===== src/rtl/branch_predictor.sv =====
// branch_predictor
//   Direct-mapped branch target buffer with a 2-bit saturating direction
//   counter per entry. Fetch looks up fetch_pc combinationally. The resolve
//   stage writes back outcomes, and the block flags mispredicts and supplies
//   the refetch PC. It also keeps saturating branch and mispredict counters.
//
// Ports
//   CLK, nRST        clock (rising edge), asynchronous active-low reset
//   fetch_pc         PC being fetched
//   pred_taken       lookup result: predicted taken
//   pred_npc         lookup result: predicted next PC
//   upd_en           one cycle per resolving control-flow instruction
//   upd_pc           PC of the resolving instruction
//   upd_taken        actual outcome
//   upd_target       actual target
//   upd_pred_taken   prediction carried with the instruction
//   upd_pred_npc     predicted next PC carried with the instruction
//   mispredict       resolution disagrees with the carried prediction
//   correct_pc       PC to refetch on a mispredict
//   clear            synchronous invalidate of all entries
//   branch_cnt       number of upd_en cycles (saturating)
//   mispred_cnt      number of mispredict cycles (saturating)
module branch_predictor #(
    parameter int unsigned ENTRIES   = 16,
    parameter logic [1:0]  CTR_INIT  = 2'b01,
    parameter logic [1:0]  ALLOC_CTR = 2'b10
) (
    input  logic        CLK,
    input  logic        nRST,
    input  logic [31:0] fetch_pc,
    output logic        pred_taken,
    output logic [31:0] pred_npc,
    input  logic        upd_en,
    input  logic [31:0] upd_pc,
    input  logic        upd_taken,
    input  logic [31:0] upd_target,
    input  logic        upd_pred_taken,
    input  logic [31:0] upd_pred_npc,
    output logic        mispredict,
    output logic [31:0] correct_pc,
    input  logic        clear,
    output logic [31:0] branch_cnt,
    output logic [31:0] mispred_cnt
);

    localparam int unsigned IW = $clog2(ENTRIES);
    localparam int unsigned TW = 32 - IW - 2;

    logic [ENTRIES-1:0] valid_q, valid_d;
    logic [TW-1:0]      tag_q    [ENTRIES];
    logic [TW-1:0]      tag_d    [ENTRIES];
    logic [31:0]        target_q [ENTRIES];
    logic [31:0]        target_d [ENTRIES];
    logic [1:0]         ctr_q    [ENTRIES];
    logic [1:0]         ctr_d    [ENTRIES];
    logic [31:0]        branch_cnt_q, branch_cnt_d;
    logic [31:0]        mispred_cnt_q, mispred_cnt_d;

    logic [IW-1:0] fidx, uidx;
    logic [TW-1:0] ftag, utag;
    logic          fhit, uhit;

    assign fidx = fetch_pc[IW+1:2];
    assign ftag = fetch_pc[31:IW+2];
    assign uidx = upd_pc[IW+1:2];
    assign utag = upd_pc[31:IW+2];

    // Lookup reads registered state only, so a same-cycle update to the
    // same index is not visible until the following cycle.
    assign fhit       = valid_q[fidx] && (tag_q[fidx] == ftag);
    assign pred_taken = fhit && ctr_q[fidx][1];
    assign pred_npc   = pred_taken ? target_q[fidx] : fetch_pc + 32'd4;

    assign uhit       = valid_q[uidx] && (tag_q[uidx] == utag);
    assign mispredict = upd_en && ((upd_taken != upd_pred_taken) ||
                                   (upd_taken && (upd_target != upd_pred_npc)));
    assign correct_pc = upd_taken ? upd_target : upd_pc + 32'd4;

    assign branch_cnt  = branch_cnt_q;
    assign mispred_cnt = mispred_cnt_q;

    always_comb begin
        valid_d  = valid_q;
        tag_d    = tag_q;
        target_d = target_q;
        ctr_d    = ctr_q;
        if (clear) begin
            // Clear takes priority over a simultaneous update.
            valid_d = '0;
            for (int unsigned i = 0; i < ENTRIES; i++) begin
                ctr_d[i] = CTR_INIT;
            end
        end else if (upd_en) begin
            if (uhit) begin
                if (upd_taken) begin
                    ctr_d[uidx]    = (ctr_q[uidx] == 2'd3) ? 2'd3 : ctr_q[uidx] + 2'd1;
                    target_d[uidx] = upd_target;
                end else begin
                    ctr_d[uidx] = (ctr_q[uidx] == 2'd0) ? 2'd0 : ctr_q[uidx] - 2'd1;
                end
            end else if (upd_taken) begin
                valid_d[uidx]  = 1'b1;
                tag_d[uidx]    = utag;
                target_d[uidx] = upd_target;
                ctr_d[uidx]    = ALLOC_CTR;
            end
        end
    end

    always_comb begin
        branch_cnt_d  = branch_cnt_q;
        mispred_cnt_d = mispred_cnt_q;
        if (upd_en && (branch_cnt_q != '1)) begin
            branch_cnt_d = branch_cnt_q + 32'd1;
        end
        if (mispredict && (mispred_cnt_q != '1)) begin
            mispred_cnt_d = mispred_cnt_q + 32'd1;
        end
    end

    always_ff @(posedge CLK or negedge nRST) begin
        if (!nRST) begin
            valid_q       <= '0;
            branch_cnt_q  <= '0;
            mispred_cnt_q <= '0;
            for (int unsigned i = 0; i < ENTRIES; i++) begin
                tag_q[i]    <= '0;
                target_q[i] <= '0;
                ctr_q[i]    <= CTR_INIT;
            end
        end else begin
            valid_q       <= valid_d;
            branch_cnt_q  <= branch_cnt_d;
            mispred_cnt_q <= mispred_cnt_d;
            for (int unsigned i = 0; i < ENTRIES; i++) begin
                tag_q[i]    <= tag_d[i];
                target_q[i] <= target_d[i];
                ctr_q[i]    <= ctr_d[i];
            end
        end
    end

endmodule


===== config.mk =====
export PLATFORM = asap7
export DESIGN_NAME = branch_predictor
export DESIGN_NICKNAME = d
export VERILOG_FILES = /design/src/rtl/branch_predictor.sv
export SDC_FILE = /design/constraint.sdc
export NUM_CORES = 2
export LEC_CHECK = 0
export BUFFER_PORTS_ARGS = -buffer_cell BUFx2_ASAP7_75t_R
export CELL_PAD_IN_SITES_DETAIL_PLACEMENT = 2
export CELL_PAD_IN_SITES_GLOBAL_PLACEMENT = 2
export CORE_AREA = 2 2 48.8 49
export CORNER = BC
export DETAILED_ROUTE_END_ITERATION = 8
export DIE_AREA = 0 0 50.8 51
export PLACE_DENSITY_LB_ADDON = 0.2
export SYNTH_ARGS = -nofsm -noshare
export SYNTH_HDL_FRONTEND = slang
export SYNTH_SLANG_ARGS = --single-unit

===== constraint.sdc =====
# times in ps, capacitances in fF
create_clock -name CLK -period 650 [get_ports CLK]
set_input_delay 130 -clock CLK [delete_from_list [all_inputs] [get_ports CLK]]
set_output_delay 130 -clock CLK [all_outputs]
set_load 2 [all_outputs]

==> run metrics <==
Setup crit end kind=output port; Tmin final=653 ps; via count=76,500; largest net degree at the start of global routing=122; Final HPWL DP=23.3 mm; Die H=51 um; fmax=1530 MHz; Synth top area share=0.422; total gr overflow=0; ys async rst share=1.00; Post-CTS Hold Buffers=0; area of the multi-input gates=460 sq um; RSZ-0062 raised after global routing=true; TritonCTS clock tree=built; vias per cell=8.96; Post-Syn Area=934 sq um; WHS Path Cells=1; wl on M2=11.8 mm; Starting DRT DRC Count=2,174; H-tree lvl count=2; count of cell types in the netlist=46; row count=173; Tcrit/Tclk final=1.00; Crit path required time=520 ps; DR WL M4=4.95 mm; prevailing post-synth register cell=DFFASRHQNx1; clock buffer depth=3; Pint=0.00493 W; Final Hold Slack=39.8 ps; Avg Cell Area, Syn=0.132 sq um; postcts setup bufs=0; PostCTS Resize Cnt=0; Post-Route WL=34.5 mm; switching power=0.00224 W; Slew @ Worst Pin=302 ps; die area=2590 sq um; hold endpoint=valid_q[8]; PnR Total Power=0.00718 W; Final Instance Count excl. Fillers=8,538; Arr. time, crit path=523 ps; Clock transition at path regs=15 ps; DRT antenna net count=0; M3 WL=16.9 mm; final hold vios=0; Clock Skew=12.9 ps; clock insertion delay at the later pin of the skew report=85 ps; Sink Count=1,040; Yosys top cell by area=DFFASRHQNx1; Crit Path Max Fanout=74; Initial Utilization=0.428; status=finished, violations left; FILL cells=14,200; hold path start=valid_q[8]; Final nets=8,191; WL/cell=4.05 um; switch share=0.313; GPL Wtd Cong=0.631; max-slew violation count=0; Root Driver=BUFx16f; RR Startpoint=tag_q[342]; register bit total from synthesis=1,040; Buffers on Ports=263; register area=394 sq um; worst vdd ir=4.38 mV; PwrDens=6960 nW/um^2; antenna diode count=0; combinational power share=0.258; sequential power share=0.408; Slew HR=0.0555; Die X-Extent=50.8 um; R2R cell count=12; Placed Cells=8,427; GRT Util Overall=0.153; Worst Slack Setup Final=-3.12 ps; reg-to-reg slack, setup=225 ps; # IOs=264; Area Growth Syn to Fin=10.4%; share of layout cells above drive strength 1=0.224; number of global-route vias before repair=67,200; core area=2180 sq um; Design Area, Final=1030 sq um; Synth area leaders=DFFASRHQNx1 (42%), AO21x1 (11%), OA211x2 (6.6%); Seq/Total Area, Yosys=0.422; leak pwr=569 nW; r2r endpoint=ctr_q[24]; DRC violations left=0; global-route wire length before repair=47.5 mm; failing checks=negative setup slack; DR pass1 iterations=5; clock network fraction of total power=0.334; Crit Path Category=input port to output port; Hold Crit Class=register to register; Syn. warnings=1; kind of launch point of the worst setup path=input port; Syn Inst Count=7,057; Final setup viols=1; CTS buffer count=58; DP Worst Slack=6.13 ps; total of max-cap violations=0; post-placement cell area=996 sq um
[Yosys cell counts (all sizes together) (3+ instances only)]
cell type / count
OR3: 215
AND4: 19
AO221: 9
XNOR2: 105
NOR3: 4
DFFASRHQN: 1040
OR5: 17
OAI22: 7
INV: 678
BUF: 673
AND5: 16
AO21: 1171
OA31: 4
AO211: 22
OR4: 46
AOI211: 30
AOI22: 3
OA33: 7
AND2: 182
AOI21: 143
OAI21: 74
NAND2: 598
NOR2: 635
AND3: 504
AO33: 3
OA21: 120
OR2: 63
OA22: 22
OA211: 527
AOI221: 3
NAND3: 15
XOR2: 43
AO32: 25
AO22: 30
[cell usage in the layout, fill, tap and decap left out, drive strengths merged, types with 43 or more instances in the layout]
master | Yosys | layout
NOR2 | 635 | 635
OAI21 | 74 | 74
OR3 | 215 | 215
XOR2 | 43 | 43
AOI21 | 143 | 143
TIEHI | 1 | 1040
INV | 678 | 695
OR4 | 46 | 46
DFFASRHQN | 1040 | 1040
OR2 | 63 | 63
OA21 | 120 | 120
BUF | 673 | 661
AND3 | 504 | 504
AND2 | 182 | 182
NAND2 | 598 | 598
XNOR2 | 105 | 105
OA211 | 527 | 527
AO21 | 1171 | 1171
[per-stage QoR]
step                utilization  setup TNS [ps]
floorplan                     -               0
finish                    0.473           -3.12
CTS                       0.472               0
global placement          0.457               0
global route              0.473           -24.9
detailed placement        0.457               0
[per-layer routing]
metal | part of all wire | global-route usage
M2 | 0.34 | 0.347
M3 | 0.49 | 0.317
M4 | 0.14 | 0.0564
M5 | 0.026 | 0.0257
M6 | 0.00041 | 0
M7 | 0.00014 | 0
[area by class of cell]
cell class | count | share of cell area
multi-input cells | 4665 | 0.447
clock buffers | 87 | 0.0297
inverters | 678 | 0.0289
tie cells | 1040 | 0.0441
flip-flops and latches | 1040 | 0.382
repair buffers | 574 | 0.0532
well taps | 433 | 0.0122
clock inverters | 21 | 0.00287
[power groups by stage]
stage / registers (W) / clock network, W / logic, W
2_1_floorplan: 0.00292 / 0 / 0.00149
3_3_place_gp: 0.00296 / 0 / 0.00179
3_5_place_dp: 0.00297 / 0 / 0.00182
4_1_cts: 0.00293 / 0.00240 / 0.00183
5_1_grt: 0.00295 / 0.00247 / 0.00192
6_report: 0.00293 / 0.00240 / 0.00185
[how the worst max path moves through the flow]
stage	endpoint	slack [ps]	startpoint	depth (start not counted)
CTS	pred_npc[5]	5	fetch_pc[2]	14
finish	pred_npc[25]	-3	fetch_pc[2]	10
global placement	pred_npc[5]	9	fetch_pc[2]	14
global route	pred_npc[10]	-5	fetch_pc[2]	15
floorplan	correct_pc[31]	60	upd_pc[3]	13
detailed placement	pred_npc[5]	6	fetch_pc[2]	14
[flip-flops by register name (all words and copies together), names as in the netlist]
name         cells
branch_cnt      32
ctr_q           32
mispred_cnt     32
tag_q          416
target_q       512
valid_q         16
[logic make-up (layout without fill, tap and decap cells)]
kind of cell	count (synthesis)	after routing	synth area share
and+or+nand+nor	2314	2314	0.222
AOI/OAI and AO/OA	2202	2202	0.244
buffers and inverters	1351	1360	0.0864
DFF	1040	1040	0.422
xor gates and xnor gates	148	148	0.0254
adders and majority gates	1	1	0.000140
other	1	1040	0.0000468
[worst max-delay path: stages]
cell and delay, ps:
BUFx8 20, BUFx4f 42, BUFx6f 27, BUFx16f 29, OA211x2 69, OR3x1 23, AND3x1 14, AO21x1 24
AO21x1 19, BUFx2 16
(Power assumes the default switching activity.)
